### config.mk
export PLATFORM = ihp-sg13g2
export DESIGN_NAME = param_control_flat
export DESIGN_NICKNAME = d
export VERILOG_FILES = /design/src/rtl/param_control_pkg.sv /design/src/rtl/param_control_if.sv /design/src/rtl/param_control_button_conditioner.sv /design/src/rtl/param_control.sv /design/src/flat_wrapper.sv
export SDC_FILE = /design/constraint.sdc
export NUM_CORES = 1
export LEC_CHECK = 0
export BUFFER_PORTS_ARGS = -buffer_cell sg13g2_buf_2
export CAP_MARGIN = 10
export CORE_MARGIN = 35
export CORE_UTILIZATION = 36
export DETAILED_ROUTE_END_ITERATION = 10
export PLACE_DENSITY_LB_ADDON = 0.08
export SLEW_MARGIN = 20
export SYNTH_ARGS = -nofsm -noshare
export SYNTH_HDL_FRONTEND = slang
export SYNTH_SLANG_ARGS = --single-unit
### constraint.sdc
create_clock -name clk -period 3.15 [get_ports clk]
set_clock_uncertainty 0.2 [all_clocks]
set_input_delay 0 -clock clk [delete_from_list [all_inputs] [get_ports clk]]
set_output_delay 0 -clock clk [all_outputs]
set_load 0.01 [all_outputs]
### src/rtl/param_control_pkg.sv
// Shared encodings, limits and parameter-set layout for the front-panel controller.
package param_control_pkg;

  localparam logic [2:0] MODE_AMP    = 3'b000;
  localparam logic [2:0] MODE_MIN    = 3'b001;
  localparam logic [2:0] MODE_MAX    = 3'b010;
  localparam logic [2:0] MODE_FREQ   = 3'b011;
  localparam logic [2:0] MODE_DUTY   = 3'b110;
  localparam logic [2:0] MODE_OFFSET = 3'b111;

  localparam logic [11:0] VMAX   = 12'd4092;
  localparam logic [11:0] STEP_V = 12'd124;

  localparam logic [16:0] FREQ_MIN   = 17'd1;
  localparam logic [16:0] FREQ_MAX   = 17'd8999;
  localparam logic [16:0] FREQ_STEP  = 17'd10;
  localparam logic [16:0] FREQ_RESET = 17'd1000;

  localparam logic [6:0] DUTY_MIN   = 7'd1;
  localparam logic [6:0] DUTY_MAX   = 7'd99;
  localparam logic [6:0] DUTY_RESET = 7'd50;

  typedef struct packed {
    logic [11:0] lo;
    logic [11:0] hi;
    logic [6:0]  duty;
    logic [16:0] freq;
  } params_t;

  localparam params_t PAR_RESET = '{lo: 12'd0, hi: VMAX, duty: DUTY_RESET, freq: FREQ_RESET};

endpackage

### src/rtl/param_control_if.sv
// Front-panel bundle: raw buttons/switches in, registered display-stage outputs back.
interface param_control_if;
  logic        btnUp;
  logic        btnDown;
  logic [2:0]  modeSw;
  logic [1:0]  waveSw;
  logic [2:0]  mode;
  logic [1:0]  waveform;
  logic [11:0] minimum;
  logic [11:0] maximum;
  logic [6:0]  duty;
  logic [16:0] frequency;
  logic        paramChanged;

  modport master (
    output btnUp, btnDown, modeSw, waveSw,
    input  mode, waveform, minimum, maximum, duty, frequency, paramChanged
  );

  modport slave (
    input  btnUp, btnDown, modeSw, waveSw,
    output mode, waveform, minimum, maximum, duty, frequency, paramChanged
  );
endinterface

### src/rtl/param_control_button_conditioner.sv
// One push-button: 2-FF sync, debounce, and IDLE/HOLD/REPEAT auto-repeat producing a one-clock step.
module button_conditioner #(
  parameter int unsigned DEBOUNCE_CYCLES = 1000000,
  parameter int unsigned REPEAT_DELAY    = 50000000,
  parameter int unsigned REPEAT_RATE     = 10000000
) (
  input  logic clk,
  input  logic rst,
  input  logic i_btn,
  input  logic i_restart,
  output logic o_step
);

  localparam int unsigned DW      = $clog2(DEBOUNCE_CYCLES + 1);
  localparam int unsigned RMAX    = (REPEAT_DELAY > REPEAT_RATE) ? REPEAT_DELAY : REPEAT_RATE;
  localparam int unsigned RW      = $clog2(RMAX + 1);
  localparam logic [DW-1:0] DB_LAST  = DW'(DEBOUNCE_CYCLES - 1);
  localparam logic [RW-1:0] DLY_LAST = RW'(REPEAT_DELAY - 1);
  localparam logic [RW-1:0] RPT_LAST = RW'(REPEAT_RATE - 1);

  localparam logic [1:0] ST_IDLE   = 2'd0;
  localparam logic [1:0] ST_HOLD   = 2'd1;
  localparam logic [1:0] ST_REPEAT = 2'd2;

  logic          r_s1, r_s2, r_db;
  logic [DW-1:0] r_db_cnt;
  logic [1:0]    r_vld;
  logic          r_armed;
  logic [1:0]    r_state, w_state_nxt;
  logic [RW-1:0] r_rep_cnt, w_rep_cnt_nxt;
  logic          w_step;

  // r_armed blocks a press held through reset: the button must first be seen released
  // once the synchroniser output is meaningful (r_vld[1]).
  always_ff @(posedge clk or posedge rst) begin
    if (rst) begin
      r_s1     <= 1'b0;
      r_s2     <= 1'b0;
      r_vld    <= '0;
      r_armed  <= 1'b0;
      r_db     <= 1'b0;
      r_db_cnt <= '0;
    end else begin
      r_s1    <= i_btn;
      r_s2    <= r_s1;
      r_vld   <= {r_vld[0], 1'b1};
      r_armed <= r_armed | (r_vld[1] & ~r_s2 & ~r_db);
      if (r_s2 == r_db) begin
        r_db_cnt <= '0;
      end else if (r_db_cnt == DB_LAST) begin
        r_db     <= r_s2;
        r_db_cnt <= '0;
      end else begin
        r_db_cnt <= r_db_cnt + 1'b1;
      end
    end
  end

  always_comb begin
    w_step        = 1'b0;
    w_state_nxt   = r_state;
    w_rep_cnt_nxt = r_rep_cnt + 1'b1;
    if (!r_db) begin
      w_state_nxt   = ST_IDLE;
      w_rep_cnt_nxt = '0;
    end else begin
      case (r_state)
        ST_IDLE: begin
          w_rep_cnt_nxt = '0;
          if (r_armed) begin
            w_step      = 1'b1;
            w_state_nxt = ST_HOLD;
          end
        end
        ST_HOLD: begin
          if (i_restart) begin
            w_rep_cnt_nxt = '0;
          end else if (r_rep_cnt == DLY_LAST) begin
            w_step        = 1'b1;
            w_state_nxt   = ST_REPEAT;
            w_rep_cnt_nxt = '0;
          end
        end
        ST_REPEAT: begin
          if (i_restart) begin
            w_state_nxt   = ST_HOLD;
            w_rep_cnt_nxt = '0;
          end else if (r_rep_cnt == RPT_LAST) begin
            w_step        = 1'b1;
            w_rep_cnt_nxt = '0;
          end
        end
        default: begin
          w_state_nxt   = ST_IDLE;
          w_rep_cnt_nxt = '0;
        end
      endcase
    end
  end

  always_ff @(posedge clk or posedge rst) begin
    if (rst) begin
      r_state   <= ST_IDLE;
      r_rep_cnt <= '0;
    end else begin
      r_state   <= w_state_nxt;
      r_rep_cnt <= w_rep_cnt_nxt;
    end
  end

  assign o_step = w_step;

endmodule

### src/rtl/param_control.sv
// Front-panel controller: switch synchronisers, two button conditioners and clamped parameter registers.
module param_control
  import param_control_pkg::*;
#(
  parameter int unsigned DEBOUNCE_CYCLES = 1000000,
  parameter int unsigned REPEAT_DELAY    = 50000000,
  parameter int unsigned REPEAT_RATE     = 10000000
) (
  input  logic            clk,
  input  logic            reset,
  param_control_if.slave  bus
);

  localparam logic [12:0] S13  = 13'(STEP_V);
  localparam logic [12:0] S2_13 = 13'(2 * STEP_V);
  localparam logic [12:0] V13  = 13'(VMAX);

  logic [2:0]  r_mode_s1, r_mode;
  logic [1:0]  r_wave_s1, r_wave;
  logic        w_up_step, w_dn_step, w_up, w_dn, w_restart;
  params_t     r_par, w_nxt;
  logic        r_pc;
  logic [12:0] w_lo13, w_hi13;
  logic [16:0] w_fup;

  always_ff @(posedge clk or posedge reset) begin
    if (reset) begin
      r_mode_s1 <= '0;
      r_mode    <= '0;
      r_wave_s1 <= '0;
      r_wave    <= '0;
    end else begin
      r_mode_s1 <= bus.modeSw;
      r_mode    <= r_mode_s1;
      r_wave_s1 <= bus.waveSw;
      r_wave    <= r_wave_s1;
    end
  end

  // Restart the repeat timing in the same cycle the new mode becomes visible.
  assign w_restart = (r_mode_s1 != r_mode);

  button_conditioner #(.DEBOUNCE_CYCLES(DEBOUNCE_CYCLES), .REPEAT_DELAY(REPEAT_DELAY),
                       .REPEAT_RATE(REPEAT_RATE))
    u_btn_up (.clk(clk), .rst(reset), .i_btn(bus.btnUp), .i_restart(w_restart), .o_step(w_up_step));

  button_conditioner #(.DEBOUNCE_CYCLES(DEBOUNCE_CYCLES), .REPEAT_DELAY(REPEAT_DELAY),
                       .REPEAT_RATE(REPEAT_RATE))
    u_btn_dn (.clk(clk), .rst(reset), .i_btn(bus.btnDown), .i_restart(w_restart), .o_step(w_dn_step));

  assign w_up   = w_up_step & ~w_dn_step;
  assign w_dn   = w_dn_step & ~w_up_step;
  assign w_lo13 = {1'b0, r_par.lo};
  assign w_hi13 = {1'b0, r_par.hi};
  assign w_fup  = r_par.freq + FREQ_STEP;

  always_comb begin
    w_nxt = r_par;
    case (r_mode)
      MODE_AMP: begin
        if (w_up) begin
          if (w_hi13 + S13 <= V13)  w_nxt.hi = r_par.hi + STEP_V;
          else if (w_lo13 >= S13)   w_nxt.lo = r_par.lo - STEP_V;
        end else if (w_dn && (w_hi13 - w_lo13 >= S2_13)) begin
          w_nxt.hi = r_par.hi - STEP_V;
        end
      end
      MODE_MIN: begin
        if (w_up && (w_lo13 + S2_13 <= w_hi13)) w_nxt.lo = r_par.lo + STEP_V;
        else if (w_dn && (w_lo13 >= S13))       w_nxt.lo = r_par.lo - STEP_V;
      end
      MODE_MAX: begin
        if (w_up && (w_hi13 + S13 <= V13))          w_nxt.hi = r_par.hi + STEP_V;
        else if (w_dn && (w_hi13 >= w_lo13 + S2_13)) w_nxt.hi = r_par.hi - STEP_V;
      end
      MODE_FREQ: begin
        if (w_up)      w_nxt.freq = (w_fup > FREQ_MAX) ? FREQ_MAX : w_fup;
        else if (w_dn) w_nxt.freq = (r_par.freq < FREQ_MIN + FREQ_STEP) ? FREQ_MIN
                                                                         : r_par.freq - FREQ_STEP;
      end
      MODE_DUTY: begin
        if (r_wave == 2'd1) begin
          if (w_up && (r_par.duty < DUTY_MAX))      w_nxt.duty = r_par.duty + 7'd1;
          else if (w_dn && (r_par.duty > DUTY_MIN)) w_nxt.duty = r_par.duty - 7'd1;
        end
      end
      MODE_OFFSET: begin
        if (w_up && (w_hi13 + S13 <= V13)) begin
          w_nxt.lo = r_par.lo + STEP_V;
          w_nxt.hi = r_par.hi + STEP_V;
        end else if (w_dn && (w_lo13 >= S13)) begin
          w_nxt.lo = r_par.lo - STEP_V;
          w_nxt.hi = r_par.hi - STEP_V;
        end
      end
      default: ;
    endcase
  end

  always_ff @(posedge clk or posedge reset) begin
    if (reset) begin
      r_par <= PAR_RESET;
      r_pc  <= 1'b0;
    end else begin
      r_par <= w_nxt;
      r_pc  <= (w_nxt != r_par);
    end
  end

  assign bus.mode         = r_mode;
  assign bus.waveform     = r_wave;
  assign bus.minimum      = r_par.lo;
  assign bus.maximum      = r_par.hi;
  assign bus.duty         = r_par.duty;
  assign bus.frequency    = r_par.freq;
  assign bus.paramChanged = r_pc;

endmodule

### src/flat_wrapper.sv
// flat-port wrapper written by rule: the top's interface ports become plain ports
module param_control_flat import param_control_pkg::*;
#(
  parameter int unsigned DEBOUNCE_CYCLES = 1000000,
  parameter int unsigned REPEAT_DELAY    = 50000000,
  parameter int unsigned REPEAT_RATE     = 10000000
)
  (clk, reset, bus_btnUp, bus_btnDown, bus_modeSw, bus_waveSw, bus_mode, bus_waveform, bus_minimum, bus_maximum, bus_duty, bus_frequency, bus_paramChanged);
  param_control_if bus_i ();
  input  logic clk;
  input  logic reset;
  input wire logic [$bits(bus_i.btnUp)-1:0] bus_btnUp;
  input wire logic [$bits(bus_i.btnDown)-1:0] bus_btnDown;
  input wire logic [$bits(bus_i.modeSw)-1:0] bus_modeSw;
  input wire logic [$bits(bus_i.waveSw)-1:0] bus_waveSw;
  output wire logic [$bits(bus_i.mode)-1:0] bus_mode;
  output wire logic [$bits(bus_i.waveform)-1:0] bus_waveform;
  output wire logic [$bits(bus_i.minimum)-1:0] bus_minimum;
  output wire logic [$bits(bus_i.maximum)-1:0] bus_maximum;
  output wire logic [$bits(bus_i.duty)-1:0] bus_duty;
  output wire logic [$bits(bus_i.frequency)-1:0] bus_frequency;
  output wire logic [$bits(bus_i.paramChanged)-1:0] bus_paramChanged;
  assign bus_i.btnUp = bus_btnUp;
  assign bus_i.btnDown = bus_btnDown;
  assign bus_i.modeSw = bus_modeSw;
  assign bus_i.waveSw = bus_waveSw;
  assign bus_mode = bus_i.mode;
  assign bus_waveform = bus_i.waveform;
  assign bus_minimum = bus_i.minimum;
  assign bus_maximum = bus_i.maximum;
  assign bus_duty = bus_i.duty;
  assign bus_frequency = bus_i.frequency;
  assign bus_paramChanged = bus_i.paramChanged;
  param_control #(.DEBOUNCE_CYCLES(DEBOUNCE_CYCLES), .REPEAT_DELAY(REPEAT_DELAY), .REPEAT_RATE(REPEAT_RATE)) u_core (.clk(clk), .reset(reset), .bus(bus_i));
endmodule
==> impl_metrics.py, run 1 <==
metrics = {
    "critical_path": {
        "cp_common_cell": "nand4_1",
        "max_stage_delay_ns": 0.34,
        "critical_path_class": "flip-flop to flip-flop",
        "start_kind": "flip-flop",
        "critPathSlowestCell": "a221oi_1",
        "path_delay_family": "simple AND/OR/NAND/NOR gates",
        "cp_data_required_time_ns": 3.17,
        "crit_chain": "and2_1 > nand4_1 > nor3_1 > a221oi_1 > and2_2 > buf_1 > buf_1 > a21oi_1 > a21o_1 > nand4_1 > nor4_1 > nand4_1",
        "cp-end-kind": "flip-flop",
        "crit_buf_inv": 2,
        "path_max_fanout": 8,
        "critical_path_arrival_ns": 2.84,
    },
    "place": {
        "numPortBuffers": 58,
        "gp_congestion": 0.470,
        "placed_cells": 1442,
        "pre_cts_ws_ns": 0.338,
        "dp_hpwl_microns": 34400,
    },
    "grt": {
        "grt.total_usage_pct": 6.14,
        "grt_max_degree": 17,
        "grt_pass1_wl_microns": 68800,
        "antenna_found_initial": 0,
        "grt_pass1_vias": 10200,
        "gr-total-overflow": 0,
    },
    "sta": {
        "period_needed_ns": 2.82,
        "finalSetupViolCount": 0,
        "hold_violations": 0,
        "slew_headroom_pct": 78.1,
        "finalMaxSlewViolations": 0,
        "rsz0062_at_grt": "false",
        "fin_tns_setup_ns": 0,
        "setup_ws_ns": 0.327,
        "max_freq_mhz": 354,
        "period_share_pct": 89.6,
        "tightestPinTransition_ns": 0.550,
        "drv_fanout": 1,
    },
    "detailed_routing": {
        "viasPerCell": 6.61,
        "drt-pass1-iter-count": 5,
        "drt_iter0_drc": 508,
        "routed_wl_microns": 44500,
        "ant_nets": 0,
        "metal4_length_microns": 1750,
        "dr_wl_metal3_microns": 20200,
        "vias": 9993,
        "highest_layer": "Metal4",
        "drc": 0,
        "routedWlPerCell_microns": 29.4,
        "drt-metal2-wl_microns": 22600,
    },
    "min_path": {
        "min_path_type": "flip-flop to flip-flop",
    },
    "layout": {
        "fin_cells": 1511,
        "drive_gt1_share_pct": 8.87,
        "multi_input_area_sq_um": 10400,
        "num-fill-cells": 3427,
        "num-nets-final": 1521,
        "area_growth_pct": 10.6,
        "insertedDiodeCount": 0,
        "ff_latch_area_sq_um": 7890,
    },
    "clock_network": {
        "cts_tree": "done",
        "cts_max_level": 5,
        "cts_sinks": 161,
        "cts_setup_buffers": 0,
        "cts.clk_slew.worst_paths_ns": 0.03,
        "numCtsBuffers": 49,
        "cts-root-buf": "buf_8",
        "ctsResizeCount": 0,
        "clock_latency_ns": 0.38,
        "clk_path_buf_depth": 3,
    },
    "power": {
        "leakagePower_nw": 2100,
        "p_total_mw": 6.62,
        "peakVddDrop_mv": 5.24,
        "power-per-cell-area_nw_per_um2": 302,
    },
    "die": {
        "start_util_pct": 36.7,
        "io_pins": 63,
        "die_w_microns": 305,
        "die_area_sq_um": 92800,
        "tap_cells": 0,
        "chipHeight_microns": 305,
        "rows": 61,
        "coreArea_sq_um": 54000,
    },
    "status": {
        "violations": "fanout limit",
        "status": "finished, violations left",
    },
    "synthesis": {
        "synth.avg_cell_area_sq_um": 14.3,
        "synth-seq-cells": 161,
        "ys_seq_area_share_pct": 39.8,
        "synth_area_leader_cell": "dfrbpq_1",
        "ys_warn_count": 1,
        "syn_area_sq_um": 19800,
        "synth-main-ff-cell": "dfrbpq_1",
        "synthTopCellsByArea": "dfrbpq_1 40%, nor2_1 6.1%, xnor2_1 5.3%",
        "synth_cells": 1386,
        "synth_top_area_share_pct": 39.8,
        "yosysUniqueCellTypes": 41,
    },
    "job": {
        "maxCapViolations": 0,
    },
}
## cells in the final DEF (no fill, tap or decap), drive strengths merged, types with 44 or more instances in the layout
master	n
a21oi	62
buf	220
dfrbpq	161
inv	84
nand2	122
nand3	62
nor2	171
nor3	44
o21ai	95
xnor2	73
## final cells by class
cell class	instances	area share, %
timing repair buffer	190	7.58
clock buffer	49	6.86
sequential	161	36.0
clock inverter	1	0.0248
multi-input combinational	1022	47.3
tie	5	0.165
inverter	83	2.07
## cells by family after synthesis
kind of cell,Yosys count,share of synthesized area (%)
AND/OR/NAND/NOR,636,29.1
other,2,0.0732
flip-flops,161,39.8
multiplexers,8,0.933
XOR/XNOR,115,8.42
AO/OA/AOI/OAI,263,14.0
buffers and inverters,201,7.79
## what timing repair did
action                                 in CTS  in global routing
hold buffers                               19                  0
endpoints found under the hold margin      18                  0
setup endpoints to repair                   0                  0
## stage by stage
stage          util, %  hold slack (ns)  instance area (sq um)
4_1_cts           40.6           0.0130                  21900
5_1_grt           40.6           0.0243                  21900
6_report          40.6          0.00460                  21900
2_1_floorplan        -           -0.168                  19900
3_3_place_gp      37.2           -0.108                  20100
3_5_place_dp      37.2           -0.108                  20100
## metal layers
| layer | track usage, % | up-vias |
|---|---|---|
| Metal1 | - | 5117 |
| Metal2 | 14.7 | 4619 |
| Metal3 | 10.2 | 257 |
| Metal4 | 0.0855 | 0 |
| Metal5 | 0 | - |
## where the power goes
group	switching [mW]	internal (mW)	total [mW]
Sequential	0.114	2.90	3.02
Combinational	0.853	0.519	1.37
Clock	0.719	1.51	2.23
Total	1.69	4.93	6.62
## state kept, by name, indices dropped and copies added (netlist names), 3 cells and up
name,flops
u_core.u_btn_dn.r_rep_cnt,26
u_core.u_btn_up.r_rep_cnt,26
u_core.u_btn_dn.r_db_cnt,20
u_core.u_btn_up.r_db_cnt,20
u_core.bus.frequency,17
u_core.bus.maximum,10
u_core.bus.minimum,10
u_core.bus.duty,7
u_core.bus.mode,3
u_core.r_mode_s1,3
## synth_stat cells, types with 20 or more instances
| cell type | n |
|---|---|
| nand2_1 | 118 |
| o21ai_1 | 95 |
| buf_2 | 22 |
| nor3_1 | 40 |
| nand4_1 | 25 |
| and4_1 | 21 |
| inv_1 | 82 |
| or2_1 | 20 |
| a22oi_1 | 40 |
| xor2_1 | 42 |
| a21o_1 | 36 |
| buf_1 | 78 |
| xnor2_1 | 73 |
| dfrbpq_1 | 161 |
| a221oi_1 | 29 |
| nand2b_1 | 25 |
| a21oi_1 | 59 |
| and2_1 | 42 |
| nor2_1 | 168 |
| nor4_1 | 33 |
| and3_1 | 20 |
| nand3_1 | 62 |
## worst paths after layout
| check | from | to | slack, ns | cells past startpoint |
|---|---|---|---|---|
| hold / removal | u_core.u_btn_up.r_vld[0]$_DFF_PP0_ | u_core.u_btn_dn.r_vld[1]$_DFF_PP0_ | 0.005 | 0 |
| max in group asynchronous | reset | u_core.u_btn_up.r_db_cnt[13]$_DFF_PP0_ | 1.63 | 7 |
| setup reg to reg | u_core.u_btn_dn.r_rep_cnt[19]$_DFF_PP0_ | u_core.bus.paramChanged$_DFF_PP0_ | 0.33 | 12 |
| hold reg to reg | u_core.u_btn_up.r_vld[0]$_DFF_PP0_ | u_core.u_btn_dn.r_vld[1]$_DFF_PP0_ | 0.005 | 0 |
| min in group asynchronous | reset | u_core.u_btn_dn.r_rep_cnt[8]$_DFF_PP0_ | 0.33 | 4 |
| setup / recovery | u_core.u_btn_dn.r_rep_cnt[19]$_DFF_PP0_ | u_core.bus.paramChanged$_DFF_PP0_ | 0.33 | 12 |
Power figures use the tool's default switching activity.
==> run 2, diff against run 1 <==
--- a/config.mk
+++ b/config.mk
@@ -11,6 +11,7 @@
 export CORE_UTILIZATION = 36
 export DETAILED_ROUTE_END_ITERATION = 10
 export PLACE_DENSITY_LB_ADDON = 0.08
+export RECOVER_POWER = 50
 export SLEW_MARGIN = 20
 export SYNTH_ARGS = -nofsm -noshare
 export SYNTH_HDL_FRONTEND = slang
==> run 2 against run 1 <==
Net effect:
- the run still ends with fanout limit unresolved
- critical endpoint unchanged
- worst hold slack barely moved
- core utilization fell by 0.16 points
- worst setup slack got worse by 0.011 ns
- largest power group unchanged
==> impl_metrics.py, run 2 (same netlist as run 1, synthesis figures left out) <==
metrics = {
    "detailed_routing": {
        "drt-pass1-iter-count": 5,
        "viasPerCell": 6.63,
        "routed_wl_microns": 44400,
        "drc": 0,
        "ant_nets": 0,
        "vias": 10000,
        "drt_iter0_drc": 503,
        "routedWlPerCell_microns": 29.4,
    },
    "die": {
        "tap_cells": 0,
        "die_w_microns": 305,
        "io_pins": 63,
        "start_util_pct": 36.7,
        "coreArea_sq_um": 54000,
        "rows": 61,
        "chipHeight_microns": 305,
        "die_area_sq_um": 92800,
    },
    "critical_path": {
        "start_kind": "flip-flop",
        "cp_data_required_time_ns": 3.17,
        "path_max_fanout": 8,
        "critical_path_arrival_ns": 2.85,
        "cp-end-kind": "flip-flop",
        "critical_path_class": "flip-flop to flip-flop",
    },
    "sta": {
        "rsz0062_at_grt": "false",
        "finalMaxSlewViolations": 0,
        "finalSetupViolCount": 0,
        "slew_headroom_pct": 78.1,
        "drv_fanout": 1,
        "period_share_pct": 89.9,
        "hold_violations": 0,
        "fin_tns_setup_ns": 0,
        "max_freq_mhz": 353,
        "period_needed_ns": 2.83,
        "tightestPinTransition_ns": 0.549,
    },
    "layout": {
        "insertedDiodeCount": 0,
        "final_cell_mix": "168 x nor2_1, 161 x dfrbpq_1, 158 x buf_1",
        "layout_commonest_cell": "nor2_1",
        "area_growth_pct": 10.2,
        "reg_top3": "u_core.u_btn_dn.r_rep_cnt (26), u_core.u_btn_up.r_rep_cnt (26)",
        "num-nets-final": 1521,
        "num-fill-cells": 3442,
        "drive_gt1_share_pct": 5.63,
        "fin_util_pct": 40.4,
    },
    "power": {
        "p_total_mw": 6.60,
        "power-per-cell-area_nw_per_um2": 302,
        "peakVddDrop_mv": 5.32,
        "leakagePower_nw": 2100,
    },
    "grt": {
        "antenna_found_initial": 0,
        "grt_max_degree": 17,
        "grt.total_usage_pct": 6.14,
        "grt_pass1_wl_microns": 68800,
        "gr-total-overflow": 0,
        "grt_pass1_vias": 10200,
    },
    "min_path": {
        "min_path_type": "flip-flop to flip-flop",
    },
    "clock_network": {
        "cts.clk_slew.worst_paths_ns": 0.03,
        "cts_setup_buffers": 0,
        "cts_max_level": 5,
        "numCtsBuffers": 49,
        "clock_latency_ns": 0.38,
        "cts-root-buf": "buf_8",
        "clk_path_buf_depth": 3,
        "cts_sinks": 161,
        "cts_tree": "done",
    },
    "place": {
        "dp_hpwl_microns": 34400,
        "gp_congestion": 0.470,
        "numPortBuffers": 58,
    },
    "status": {
        "violations": "fanout limit",
        "status": "finished, violations left",
    },
    "job": {
        "maxCapViolations": 0,
    },
}
run 2: cell types whose count changed in the layout (fill, tap and decap cells not counted):
cell / change
buf_1: +48
buf_2: -48
inv_1: +1
inv_2: -1
run 2: repair_timing:
item | CTS | global route
hold endpoints to repair | 18 | 0
hold buffers | 19 | 0
setup endpoints to repair | 0 | 0
gates resized for setup | 0 | 0
run 2: cell type report:
class | instances | area (sq um) | area share (%)
Clock buffer | 49 | 1500 | 6.89
Inverter | 83 | 452 | 2.07
Sequential cell | 161 | 7890 | 36.1
Timing Repair Buffer | 190 | 1570 | 7.21
Clock inverter | 1 | 5.44 | 0.0249
Tie cell | 5 | 36.3 | 0.166
Multi-Input combinational cell | 1022 | 10400 | 47.5
run 2: path summary, 6_finish.rpt:
kind	start	endpoint	slack (ns)	cells after the start
worst max register to register	u_core.u_btn_dn.r_rep_cnt[19]$_DFF_PP0_	u_core.bus.paramChanged$_DFF_PP0_	0.32	12
worst max-delay path	u_core.u_btn_dn.r_rep_cnt[19]$_DFF_PP0_	u_core.bus.paramChanged$_DFF_PP0_	0.32	12
min in group asynchronous	reset	u_core.u_btn_dn.r_rep_cnt[8]$_DFF_PP0_	0.33	4
worst min register to register	u_core.u_btn_up.r_vld[0]$_DFF_PP0_	u_core.u_btn_dn.r_vld[1]$_DFF_PP0_	0.005	0
max in group asynchronous	reset	u_core.u_btn_up.r_db_cnt[13]$_DFF_PP0_	1.63	7
worst min-delay path	u_core.u_btn_up.r_vld[0]$_DFF_PP0_	u_core.u_btn_dn.r_vld[1]$_DFF_PP0_	0.005	0
run 2: per-layer routing:
metal	wire (microns)	GRT usage, %
Metal2	22600	14.7
Metal5	0	0
Metal4	1670	0.0855
Metal3	20200	10.2
run 2: critical path, stage by stage (launching register included):
cell,delay (ns)
dfrbpq_1,0.19
and2_1,0.12
nand4_1,0.18
nor3_1,0.32
a221oi_1,0.33
and2_2,0.20
buf_1,0.18
buf_1,0.15
a21oi_1,0.12
a21o_1,0.13
nand4_1,0.12
nor4_1,0.24
nand4_1,0.18
run 2: per-stage QoR:
step | hold WS, ns | worst slack, ns | instances | cell area, sq um
2_1_floorplan | -0.168 | 0.00244 | 1389 | 19900
3_3_place_gp | -0.108 | 0.465 | 1442 | 20100
3_5_place_dp | -0.108 | 0.338 | 1442 | 20100
4_1_cts | 0.0130 | 0.331 | 1511 | 21900
5_1_grt | 0.0243 | 0.0344 | 1511 | 21800
6_report | 0.00462 | 0.317 | 1511 | 21800
run 2: where the power goes:
part	internal, mW	switching, mW
combinational	0.502	0.855
sequential	2.90	0.115
clock	1.51	0.716
total	4.91	1.69
==> run 3, diff against run 2 <==
--- a/config.mk
+++ b/config.mk
@@ -12,6 +12,7 @@
 export DETAILED_ROUTE_END_ITERATION = 10
 export PLACE_DENSITY_LB_ADDON = 0.08
 export RECOVER_POWER = 50
+export SKIP_CTS_REPAIR_TIMING = 1
 export SLEW_MARGIN = 20
 export SYNTH_ARGS = -nofsm -noshare
 export SYNTH_HDL_FRONTEND = slang
==> constraint.sdc (replaced) <==
create_clock -name clk -period 3.15 [get_ports clk]
set_clock_uncertainty 0.2 [all_clocks]
set_input_delay 0.1575 -clock clk [delete_from_list [all_inputs] [get_ports clk]]
set_output_delay 0.1575 -clock clk [all_outputs]
set_load 0.01 [all_outputs]
==> run 3 against run 2 <==
Net effect:
- the flow finishes with violations (hold timing, fanout limit)
- non-clock buffer count fell by 20
- worst setup slack better by 0.095 ns
- sequential cell count is the same
- critical path depth down 1
- die area did not move
- first-iteration DRC count up 25%
- critical endpoint is now u_core.bus.maximum[4]$_DFF_PP1_
- highest routed layer is now Metal5
==> impl_metrics.py, run 3 (same netlist as run 1, synthesis figures left out) <==
metrics = {
    "sta": {
        "period_share_pct": 86.9,
        "drv_fanout": 1,
        "hold_violations": 1,
        "holdWs_ns": -0.00255,
        "finalSetupViolCount": 0,
        "slew_headroom_pct": 77.3,
        "rsz0062_at_grt": "false",
        "tightestPinTransition_ns": 0.568,
        "finalMaxSlewViolations": 0,
        "period_needed_ns": 2.74,
        "max_freq_mhz": 365,
        "fin_tns_setup_ns": 0,
    },
    "grt": {
        "gr-total-overflow": 0,
        "grt_pass1_wl_microns": 67500,
        "grt_pass1_vias": 10100,
        "antenna_found_initial": 0,
        "grt_max_degree": 17,
        "grt.total_usage_pct": 6.01,
    },
    "clock_network": {
        "cts_sinks": 161,
        "cts_tree": "done",
        "clk_path_buf_depth": 3,
        "cts.clk_slew.worst_paths_ns": 0.03,
        "cts-root-buf": "buf_8",
        "numCtsBuffers": 49,
        "cts_max_level": 5,
        "clock_latency_ns": 0.37,
    },
    "detailed_routing": {
        "viasPerCell": 6.67,
        "routed_wl_microns": 43500,
        "drc": 0,
        "vias": 9942,
        "drt-pass1-iter-count": 5,
        "routedWlPerCell_microns": 29.2,
        "drt_iter0_drc": 630,
        "ant_nets": 0,
    },
    "power": {
        "p_total_mw": 6.60,
        "leakagePower_nw": 2110,
        "peakVddDrop_mv": 5.27,
        "power-per-cell-area_nw_per_um2": 305,
    },
    "critical_path": {
        "path_max_fanout": 7,
        "critical_path_class": "flip-flop to flip-flop",
        "r2r_cells": 11,
        "reg2reg_slack_ns": 0.41,
        "crit_start": "u_core.u_btn_dn.r_rep_cnt[19]$_DFF_PP0_",
        "cp_data_required_time_ns": 3.20,
        "r2r_start": "u_core.u_btn_dn.r_rep_cnt[19]$_DFF_PP0_",
        "critical_path_arrival_ns": 2.78,
        "start_kind": "flip-flop",
        "crit_end": "u_core.bus.maximum[4]$_DFF_PP1_",
        "reg2reg_to": "u_core.bus.maximum[4]$_DFF_PP1_",
        "cp-end-kind": "flip-flop",
    },
    "place": {
        "dp_hpwl_microns": 33700,
        "placed_cells": 1430,
        "numPortBuffers": 58,
        "gp_congestion": 0.489,
    },
    "die": {
        "tap_cells": 0,
        "start_util_pct": 36.7,
        "coreArea_sq_um": 54000,
        "rows": 61,
        "die_area_sq_um": 92800,
        "die_w_microns": 305,
        "io_pins": 63,
        "chipHeight_microns": 305,
    },
    "status": {
        "violations": "hold timing, fanout limit",
        "status": "finished, violations left",
    },
    "layout": {
        "drive_gt1_share_pct": 6.24,
        "num-nets-final": 1501,
        "fin_cells": 1491,
        "area_growth_pct": 9.13,
        "insertedDiodeCount": 0,
        "layout_commonest_cell": "nor2_1",
        "final_cell_mix": "168 x nor2_1, 161 x dfrbpq_1, 138 x buf_1",
        "reg_top3": "u_core.u_btn_dn.r_rep_cnt (26), u_core.u_btn_up.r_rep_cnt (26)",
    },
    "job": {
        "maxCapViolations": 0,
    },
    "min_path": {
        "min_path_type": "flip-flop to flip-flop",
        "hp-start": "u_core.r_wave_s1[0]$_DFF_PP0_",
    },
}
run 3: how the worst min path moves through the flow:
stage	to	slack [ns]	cells after the start
5_1_grt	u_core.u_btn_up.r_s1$_DFF_PP0_	-0.0004	2
4_1_cts	u_core.u_btn_up.r_s1$_DFF_PP0_	-0.39	1
3_5_place_dp	u_core.u_btn_dn.r_s2$_DFF_PP0_	-0.02	0
6_report	u_core.bus.waveform[0]$_DFF_PP0_	-0.003	0
3_3_place_gp	u_core.bus.waveform[1]$_DFF_PP0_	-0.02	0
2_1_floorplan	u_core.bus.waveform[0]$_DFF_PP0_	-0.02	0
run 3: routing by layer:
metal	share of wire [%]	vias to the layer above	GRT usage, %	wire [microns]
Metal1	-	5068	-	-
Metal2	51	4582	14.6	22300
Metal3	45	287	9.84	19500
Metal4	3.9	5	0.0405	1690
Metal5	0.018	-	0	8
run 3: area by class of cell:
class	instances	area (sq um)
Multi-Input combinational cell	1022	10400
Clock inverter	1	5.44
Inverter	83	452
Tie cell	5	36.3
Clock buffer	49	1500
Fill cell	3418	32400
Timing Repair Buffer	170	1370
Sequential cell	161	7890
run 3: worst max-delay path: stages (launching register included):
cell and delay [ns]:
dfrbpq_1 0.20, and2_1 0.13, nand4_1 0.18, nor3_1 0.32, a221oi_1 0.32, nor2_1 0.36
nand3_1 0.18, a221oi_1 0.19, buf_1 0.22, nand4_1 0.14, a21o_1 0.13, a22oi_1 0.06
run 3: power by group:
part           switching, mW  internal [mW]  total [mW]
registers              0.119           2.90        3.02
clock network          0.725           1.51        2.23
logic                  0.848          0.494        1.34
run 3: per-stage QoR:
step,util [%],worst slack (ns),area (sq um)
2_1_floorplan,-,0.922,19900
3_3_place_gp,37.1,0.433,20000
3_5_place_dp,37.1,0.381,20000
4_1_cts,39.9,0.381,21500
5_1_grt,40.1,0.178,21600
6_report,40.1,0.412,21600
